`src/rtl/mem_arbiter.sv`:
```
// -----------------------------------------------------------------------------
// mem_arbiter
//
// Two-requester access arbiter for a single-port data RAM. The CPU data port
// and an optional debug port compete for the RAM; each granted access
// takes one ISSUE cycle, where the RAM strobes are driven, followed by one
// RESP cycle, where the read data is returned together with a one-cycle
// completion pulse.
//
// Optional feature macro: MEM_ARB_DBG_EN
//   defined   : debug port and round-robin arbitration are built.
//   undefined : dbg_* inputs are ignored, dbg_ack/dbg_rdata are tied low and
//               only the CPU path exists, with identical CPU timing.
//
// Ports
//   clk        rising-edge clock
//   rst_n      synchronous active-low reset
//   cpu_req    CPU access request
//   cpu_we     CPU write enable (1 = write, 0 = read)
//   cpu_addr   CPU word address
//   cpu_wdata  CPU write data
//   cpu_ready  one-cycle CPU completion pulse
//   cpu_rdata  CPU read data, valid while cpu_ready = 1, otherwise 0
//   dbg_req    debug access request
//   dbg_we     debug write enable
//   dbg_addr   debug word address
//   dbg_wdata  debug write data
//   dbg_ack    one-cycle debug completion pulse
//   dbg_rdata  debug read data, valid while dbg_ack = 1, otherwise 0
//   mem_en     registered RAM enable (high for exactly the ISSUE cycle)
//   mem_we     registered RAM write strobe
//   mem_addr   registered RAM address
//   mem_wdata  registered RAM write data
//   mem_rdata  RAM read data, valid one cycle after a read enable
//   arb_busy   high whenever the FSM is not IDLE
// -----------------------------------------------------------------------------
`timescale 1ns/1ps

module mem_arbiter #(
    parameter int ADDR_W = 10,
    parameter int DATA_W = 16
) (
    input  logic              clk,
    input  logic              rst_n,
    input  logic              cpu_req,
    input  logic              cpu_we,
    input  logic [ADDR_W-1:0] cpu_addr,
    input  logic [DATA_W-1:0] cpu_wdata,
    output logic              cpu_ready,
    output logic [DATA_W-1:0] cpu_rdata,
    input  logic              dbg_req,
    input  logic              dbg_we,
    input  logic [ADDR_W-1:0] dbg_addr,
    input  logic [DATA_W-1:0] dbg_wdata,
    output logic              dbg_ack,
    output logic [DATA_W-1:0] dbg_rdata,
    output logic              mem_en,
    output logic              mem_we,
    output logic [ADDR_W-1:0] mem_addr,
    output logic [DATA_W-1:0] mem_wdata,
    input  logic [DATA_W-1:0] mem_rdata,
    output logic              arb_busy
);

    typedef enum logic [2:0] {
        IDLE      = 3'd0,
        ISSUE_CPU = 3'd1,
`ifdef MEM_ARB_DBG_EN
        RESP_CPU  = 3'd2,
        ISSUE_DBG = 3'd3,
        RESP_DBG  = 3'd4
`else
        RESP_CPU  = 3'd2
`endif
    } state_t;

    state_t state_r;
    state_t state_nxt_s;
    logic   arb_open_s;
    logic   grant_cpu_s;

`ifdef MEM_ARB_DBG_EN
    // prio_r points at the requester that was NOT granted last.
    localparam logic PRIO_CPU = 1'b0;
    localparam logic PRIO_DBG = 1'b1;

    logic prio_r;
    logic grant_dbg_s;
`else
    // Debug inputs have no function in this build; fold them into one
    // deliberately unused net so they are visibly accounted for.
    logic dbg_unused_s;
    assign dbg_unused_s = ^{dbg_req, dbg_we, dbg_addr, dbg_wdata};
`endif

    // Arbitration is open in IDLE and in every RESP state so that a new
    // access can be granted back-to-back with the previous response.
    always_comb begin
        arb_open_s = 1'b0;
        case (state_r)
            IDLE:     arb_open_s = 1'b1;
            RESP_CPU: arb_open_s = 1'b1;
`ifdef MEM_ARB_DBG_EN
            RESP_DBG: arb_open_s = 1'b1;
`endif
            default:  arb_open_s = 1'b0;
        endcase
    end

`ifdef MEM_ARB_DBG_EN
    // Round-robin grant: the priority pointer only matters on a tie; a lone
    // requester always wins.
    always_comb begin
        grant_cpu_s = 1'b0;
        grant_dbg_s = 1'b0;
        if (arb_open_s) begin
            if (cpu_req && dbg_req) begin
                if (prio_r == PRIO_DBG) begin
                    grant_dbg_s = 1'b1;
                end else begin
                    grant_cpu_s = 1'b1;
                end
            end else if (cpu_req) begin
                grant_cpu_s = 1'b1;
            end else if (dbg_req) begin
                grant_dbg_s = 1'b1;
            end else begin
                grant_cpu_s = 1'b0;
            end
        end else begin
            grant_cpu_s = 1'b0;
        end
    end
`else
    // Only the CPU can be granted in this build.
    always_comb begin
        grant_cpu_s = 1'b0;
        if (arb_open_s) begin
            grant_cpu_s = cpu_req;
        end else begin
            grant_cpu_s = 1'b0;
        end
    end
`endif

    // Next-state logic: ISSUE always advances to its RESP state; every
    // arbitration state goes to the winner's ISSUE state or back to IDLE.
    // Grants are forced low outside arbitration states, so an illegal
    // encoding falls through to IDLE.
    always_comb begin
        state_nxt_s = IDLE;
        case (state_r)
            ISSUE_CPU: state_nxt_s = RESP_CPU;
`ifdef MEM_ARB_DBG_EN
            ISSUE_DBG: state_nxt_s = RESP_DBG;
`endif
            default: begin
                if (grant_cpu_s) begin
                    state_nxt_s = ISSUE_CPU;
`ifdef MEM_ARB_DBG_EN
                end else if (grant_dbg_s) begin
                    state_nxt_s = ISSUE_DBG;
`endif
                end else begin
                    state_nxt_s = IDLE;
                end
            end
        endcase
    end

    // State register plus all registered outputs. RAM strobes are loaded on
    // the grant edge so requester fields are don't-care from then on.
    always_ff @(posedge clk) begin
        if (!rst_n) begin
            state_r   <= IDLE;
            mem_en    <= 1'b0;
            mem_we    <= 1'b0;
            mem_addr  <= {ADDR_W{1'b0}};
            mem_wdata <= {DATA_W{1'b0}};
            cpu_ready <= 1'b0;
            arb_busy  <= 1'b0;
`ifdef MEM_ARB_DBG_EN
            prio_r    <= PRIO_CPU;
            dbg_ack   <= 1'b0;
`endif
        end else begin
            state_r   <= state_nxt_s;
            arb_busy  <= (state_nxt_s != IDLE);
            cpu_ready <= (state_nxt_s == RESP_CPU);
`ifdef MEM_ARB_DBG_EN
            dbg_ack   <= (state_nxt_s == RESP_DBG);
            mem_en    <= grant_cpu_s | grant_dbg_s;
`else
            mem_en    <= grant_cpu_s;
`endif
            if (grant_cpu_s) begin
                mem_we    <= cpu_we;
                mem_addr  <= cpu_addr;
                mem_wdata <= cpu_wdata;
`ifdef MEM_ARB_DBG_EN
                prio_r    <= PRIO_DBG;
            end else if (grant_dbg_s) begin
                mem_we    <= dbg_we;
                mem_addr  <= dbg_addr;
                mem_wdata <= dbg_wdata;
                prio_r    <= PRIO_CPU;
`endif
            end else begin
                // Write strobe only lives for the ISSUE cycle; address and
                // data simply hold.
                mem_we    <= 1'b0;
            end
        end
    end

    // RAM data arrives during the RESP cycle itself, so the read data path
    // is a gated pass-through qualified by the registered pulse.
    assign cpu_rdata = cpu_ready ? mem_rdata : {DATA_W{1'b0}};

`ifdef MEM_ARB_DBG_EN
    assign dbg_rdata = dbg_ack ? mem_rdata : {DATA_W{1'b0}};
`else
    assign dbg_ack   = 1'b0;
    assign dbg_rdata = {DATA_W{1'b0}};
`endif

endmodule

```
`config.mk`:
```
export PLATFORM = ihp-sg13g2
export DESIGN_NAME = mem_arbiter
export DESIGN_NICKNAME = d
export VERILOG_FILES = /design/src/rtl/mem_arbiter.sv
export SDC_FILE = /design/constraint.sdc
export NUM_CORES = 1
export LEC_CHECK = 0
export ABC_AREA = 1
export BUFFER_PORTS_ARGS = -buffer_cell sg13g2_buf_2
export CAP_MARGIN = 10
export CORE_MARGIN = 20
export CORE_UTILIZATION = 39
export DETAILED_ROUTE_END_ITERATION = 8
export PLACE_DENSITY = 0.78
export SYNTH_ARGS = -nofsm -noshare
export SYNTH_HDL_FRONTEND = slang
export SYNTH_SLANG_ARGS = --single-unit
```
`constraint.sdc`:
```
create_clock -name clk -period 0.8 [get_ports clk]
set_clock_uncertainty 0.1 [all_clocks]
set_input_delay 0.16 -clock clk [delete_from_list [all_inputs] [get_ports clk]]
set_output_delay 0.16 -clock clk [all_outputs]
set_load 0.01 [all_outputs]
```
==> results.json, run 1 <==
{
  "io_pins": 137,
  "cp-end-kind": "primary output",
  "fmax_mhz": 1020,
  "num_vias": 1542,
  "design_area_um2": 5160,
  "hold_viol": 0,
  "routed_wl_mm": 8.21,
  "cts_tree": "done",
  "crit_path_max_incr_delay_ns": 0.21,
  "avgRoutedWirePerCell_um": 21.3,
  "design.die.area_um2": 16700,
  "cts_buffer_depth": 2,
  "synthMuxAreaShare_pct": 0,
  "crit_type": "reg2out",
  "cts_made_buffers": 9,
  "metal2_usage_pct": 17.6,
  "path_clk_slew_ns": 0.04,
  "power.density_nw_per_um2": 738,
  "synth_compound_area_share_pct": 0.291,
  "stdcell_count": 385,
  "rsz0062_at_grt": "yes",
  "die_w_um": 129,
  "nets": 454,
  "cp-start-kind": "flip-flop",
  "drt_iter0_drc": 75,
  "fin_tns_setup_ns": -3.22,
  "drt_first_pass_iters": 4,
  "insertion_delay_ns": 0.22,
  "finalWorstSetupSlack_ns": -0.182,
  "drc": 0,
  "final_cell_mix": "86 x buf_2, 59 x nand2_2, 37 x inv_1",
  "antenna_found_initial": 0,
  "area_delta_synth_final_pct": 65.8,
  "final_layout_size_suffix_gt1_share_pct": 58.4,
  "min_path_type": "in2reg",
  "fp-row-count": 22,
  "die_height_um": 129,
  "finalCritPeriodShare_pct": 123,
  "grt_first_pass_wirelength_mm": 11.1,
  "pre_cts_ws_ns": -0.102,
  "total_power_mw": 3.81,
  "cap_violations": 0,
  "gp_congestion": 0.516,
  "netlist_area_um2": 3110,
  "worst_pin_slew_ns": 0.133,
  "vias_per_cell": 4.01,
  "start_util_pct": 42.2,
  "grt_remaining_overflow": 0,
  "cts.sinks": 30,
  "fin_util_pct": 69.9,
  "cp_cell_sequence": "buf_2 > nand2_1 > inv_1 > buf_2",
  "ys_ff_latch": 30,
  "dp_cells": 360,
  "synth_area_per_cell_um2": 13.5,
  "crit_path_max_fanout": 4,
  "period_needed_ns": 0.982,
  "synth_xor_xnor_area_share_pct": 0,
  "worstPathArrival_ns": 0.72,
  "portBuffers": 91,
  "grtUsagemetal3_pct": 9.18,
  "cp_common_cell": "buf_2",
  "tapCellCount": 0,
  "critPathSlowestCell": "dfrbpq_2",
  "place_area_um2": 4310,
  "metal4_usage_pct": 0,
  "grtUsageTotal_pct": 6.45,
  "ys_seq_area_share_pct": 47.2,
  "grt_pass1_vias": 1535,
  "drv_fanout": 0,
  "grt_max_degree": 9,
  "yosys.area_share.simple_pct": 36.2,
  "grt.busiest_layer": "Metal2",
  "timing.slew.headroom_pct": 94.7,
  "yosysUniqueCellTypes": 18,
  "dp_hpwl_mm": 6.29,
  "cts_root_buf": "buf_4",
  "outcome": "complete, but fails checks",
  "htreeDepth": 3,
  "setup_viol": 45,
  "p_leak_nw": 181,
  "core_area_um2": 7380,
  "final_common_cell": "buf_2",
  "fin_hold_ws_ns": 0.0654,
  "n_antenna_cell": 0,
  "synth_comb_area_leader": "simple AND/OR/NAND/NOR gates",
  "postRouteAntennaNets": 0,
  "vdd_ir_drop_max_mv": 6.84,
  "fill_cells": 384,
  "crit_required_ns": 0.54,
  "violations": "setup timing",
  "ys_warn_count": 1,
  "postSynthCellCount": 230,
  "finalMaxSlewViolations": 0
}
==> cell families (layout without fill, tap and decap cells) <==
group | count (synthesis) | in the layout
AOI/OAI and AO/OA | 1 | 1
buffers and inverters | 71 | 181
DFF | 30 | 30
other | 2 | 47
and+or+nand+nor | 126 | 126
==> area by class of cell <==
type	count	area, um^2	area share, %
Clock buffer	14	167	3.23
Clock inverter	2	10.9	0.211
Inverter	45	263	5.10
Multi-Input combinational cell	127	1370	26.5
Sequential cell	30	1490	28.9
Tie cell	47	341	6.61
Timing Repair Buffer	120	1520	29.5
==> where the power goes <==
part | switching [mW] | internal [mW]
combinational | 0.325 | 0.411
sequential | 0.0357 | 2.16
clock | 0.388 | 0.488
total | 0.749 | 3.06
==> repair_timing <==
item,CTS,global route
setup buffers,4,4
pin swaps,0,1
setup endpoints to repair,44,62
endpoints found under the hold margin,1,0
resized for setup,70,40
hold buffers,1,0
==> registers in the layout, summed over array words and instances (netlist names) <==
signal and count:
state_r 2, mem_we 1, mem_wdata 16, arb_busy 1, mem_addr 10
==> metal layers <==
layer   routed length, um  part of all wire, %
Metal2               4760                   58
Metal3               3390                   41
Metal4                 54                 0.66
Metal5                  0                    0
==> cells in the mapped netlist <==
| master | n | area, um^2 |
|---|---|---|
| tielo | 1 | 7.26 |
| buf_8 | 2 | 47.2 |
| nand2_1 | 68 | 494 |
| a21oi_1 | 1 | 9.07 |
| buf_4 | 2 | 29.0 |
| nand2_2 | 1 | 10.9 |
| dfrbpq_1 | 30 | 1470 |
| nand2b_1 | 7 | 63.5 |
| and2_1 | 1 | 9.07 |
| buf_2 | 4 | 36.3 |
| nor2b_1 | 26 | 236 |
| nor2_1 | 2 | 14.5 |
| inv_1 | 43 | 234 |
| tiehi | 1 | 7.26 |
| buf_1 | 18 | 131 |
| nor2_2 | 1 | 10.9 |
| nand2b_2 | 20 | 290 |
| inv_2 | 2 | 14.5 |
==> path summary, 6_finish.rpt <==
check                           cells after the start          start  slack, ns             to
worst max register to register                      7     state_r[0]      -0.05    mem_addr[1]
worst min register to register                      4  mem_wdata[13]       0.25  mem_wdata[13]
worst min-delay path                                3          rst_n       0.07   mem_wdata[3]
worst max-delay path                                4     state_r[1]      -0.18  cpu_rdata[15]
==> critical path, delay by kind of cell (launching register included) <==
family / cells / cell delay (ns)
AND/OR/NAND/NOR: 1 / 0.06
buffers and inverters: 3 / 0.24
flip-flops: 1 / 0.21
Power figures use the tool's default switching activity.
==> run 2, diff against run 1 <==
Settings changed: BUFFER_PORTS_ARGS -buffer_cell sg13g2_buf_2 to -buffer_cell sg13g2_buf_1, HOLD_SLACK_MARGIN set to 0.12.
==> run 2 against run 1 <==
Effect of this change:
- critical endpoint is now cpu_rdata[5]
- highest routed layer unchanged
- the run still ends with setup timing unresolved
- routed wire length grew 11%
- sequential cell count unchanged
- register-to-register slack about the same
- worst hold slack gained 0.063 ns
- design area grew 9.6%
- combinational power increased by 14%
- global-route usage rose by 0.65 points
- utilization is 6.7 points higher
- critical path depth stayed put
- sequential power hardly changed
==> results.json, run 2 (synthesis gave the netlist of run 1 again) <==
{
  "finalMaxSlewViolations": 0,
  "vdd_ir_drop_max_mv": 5.53,
  "regMostFlops": "mem_wdata",
  "finalCritPeriodShare_pct": 123,
  "cts.sinks": 30,
  "avgRoutedWirePerCell_um": 21.9,
  "tapCellCount": 0,
  "dr_wl_metal3_mm": 3.60,
  "cts_buffer_depth": 2,
  "worst_pin_slew_ns": 0.0974,
  "hold_viol": 0,
  "fmax_mhz": 1020,
  "htreeDepth": 3,
  "dp_hpwl_mm": 6.25,
  "postRouteAntennaNets": 0,
  "io_pins": 137,
  "total_power_mw": 3.91,
  "cap_violations": 0,
  "gp_congestion": 0.514,
  "final_common_cell": "buf_1",
  "num_vias": 1738,
  "n_antenna_cell": 0,
  "drv_fanout": 0,
  "cts_made_buffers": 9,
  "crit_type": "reg2out",
  "violations": "setup timing",
  "cts_root_buf": "buf_4",
  "fp-row-count": 22,
  "drt_first_pass_iters": 4,
  "nets": 485,
  "vias_per_cell": 4.18,
  "rsz0062_at_grt": "yes",
  "timing.slew.headroom_pct": 96.1,
  "core_area_um2": 7380,
  "dr_wl_metal4_um": 176,
  "grt_pass1_vias": 1754,
  "power.density_nw_per_um2": 691,
  "min_path_type": "in2reg",
  "grt_remaining_overflow": 0,
  "design.die.area_um2": 16700,
  "fin_hold_ws_ns": 0.128,
  "cts_tree": "done",
  "die_w_um": 129,
  "final_cell_mix": "62 x buf_1, 59 x nand2_2, 37 x inv_1",
  "setup_viol": 45,
  "area_delta_synth_final_pct": 81.8,
  "finalWorstSetupSlack_ns": -0.181,
  "path_clk_slew_ns": 0.04,
  "routed.top_layer": "Metal4",
  "die_height_um": 129,
  "grt_first_pass_wirelength_mm": 12.5,
  "cp-end-kind": "primary output",
  "antenna_found_initial": 0,
  "grtUsageTotal_pct": 7.10,
  "largest_reg_flops": 16,
  "insertion_delay_ns": 0.22,
  "drc": 0,
  "fill_cells": 324,
  "worstPathArrival_ns": 0.72,
  "crit_path_max_fanout": 4,
  "regToRegSetupSlack_ns": -0.05,
  "crit_required_ns": 0.54,
  "portBuffers": 91,
  "period_needed_ns": 0.981,
  "wirelength_metal2_mm": 5.32,
  "outcome": "complete, but fails checks",
  "final_layout_size_suffix_gt1_share_pct": 43.8,
  "routed_wl_mm": 9.10,
  "drt_iter0_drc": 53,
  "top_regs": "mem_wdata (16), mem_addr (10), state_r (2)",
  "cp-start-kind": "flip-flop",
  "grt_max_degree": 9,
  "start_util_pct": 42.2,
  "p_leak_nw": 166
}
-- run 2: cell count changes in the layout (fill, tap and decap cells not counted), moves of 8 or more --
cell / previous run / this run
buf_2: 86 / 36
buf_1: 15 / 62
dlygate4sd3_1: 1 / 27
buf_8: 18 / 26
-- run 2: routing by layer --
| layer | up-vias | track usage [%] |
|---|---|---|
| Metal5 | - | 0 |
| Metal4 | 0 | 0.200 |
| Metal3 | 25 | 9.83 |
| Metal2 | 735 | 19.6 |
| Metal1 | 978 | - |
-- run 2: layout make-up --
type / count / area, um^2 / share of cell area [%]
clock buffer: 14 / 167 / 2.95
clock inverter: 2 / 10.9 / 0.192
inverter: 45 / 263 / 4.65
multi-input combinational: 127 / 1370 / 24.1
sequential: 30 / 1490 / 26.3
tie: 47 / 341 / 6.03
timing repair buffer: 151 / 2020 / 35.7
-- run 2: per-stage QoR --
stage | std cells | util (%) | setup slack, ns | cell area, um^2 | setup TNS, ns
2_1_floorplan | 275 | - | 0.00253 | 3460 | 0
3_3_place_gp | 365 | 57.0 | -0.0901 | 4210 | -2.05
3_5_place_dp | 365 | 57.0 | -0.136 | 4210 | -2.50
4_1_cts | 414 | 71.9 | -0.160 | 5310 | -3.33
5_1_grt | 416 | 76.6 | -0.234 | 5660 | -5.32
6_report | 416 | 76.6 | -0.181 | 5660 | -3.14
-- run 2: worst paths after layout --
kind	from	endpoint	depth (start not counted)
max	state_r[1]	cpu_rdata[5]	4
min	rst_n	mem_wdata[7]	4
max reg2reg	state_r[0]	mem_addr[8]	7
min reg2reg	mem_wdata[11]	mem_wdata[11]	4
-- run 2: worst max-delay path, stage by stage, from the launching register on --
cell      delay (ns)
dfrbpq_2        0.21
buf_2           0.10
nand2_1         0.07
inv_1           0.04
buf_2           0.08
-- run 2: where the power goes --
part / total (mW) / switching (mW) / internal [mW]
clock: 0.871 / 0.383 / 0.488
combinational: 0.842 / 0.350 / 0.491
sequential: 2.20 / 0.0361 / 2.16
total: 3.91 / 0.770 / 3.14
-- run 2: timing repair --
action,in CTS,in global routing
setup buffers,6,2
gates cloned,0,0
hold endpoints to repair,27,0
hold buffers,27,0
endpoints found under the setup margin,39,70
gates resized for setup,75,82
pin swaps,1,1
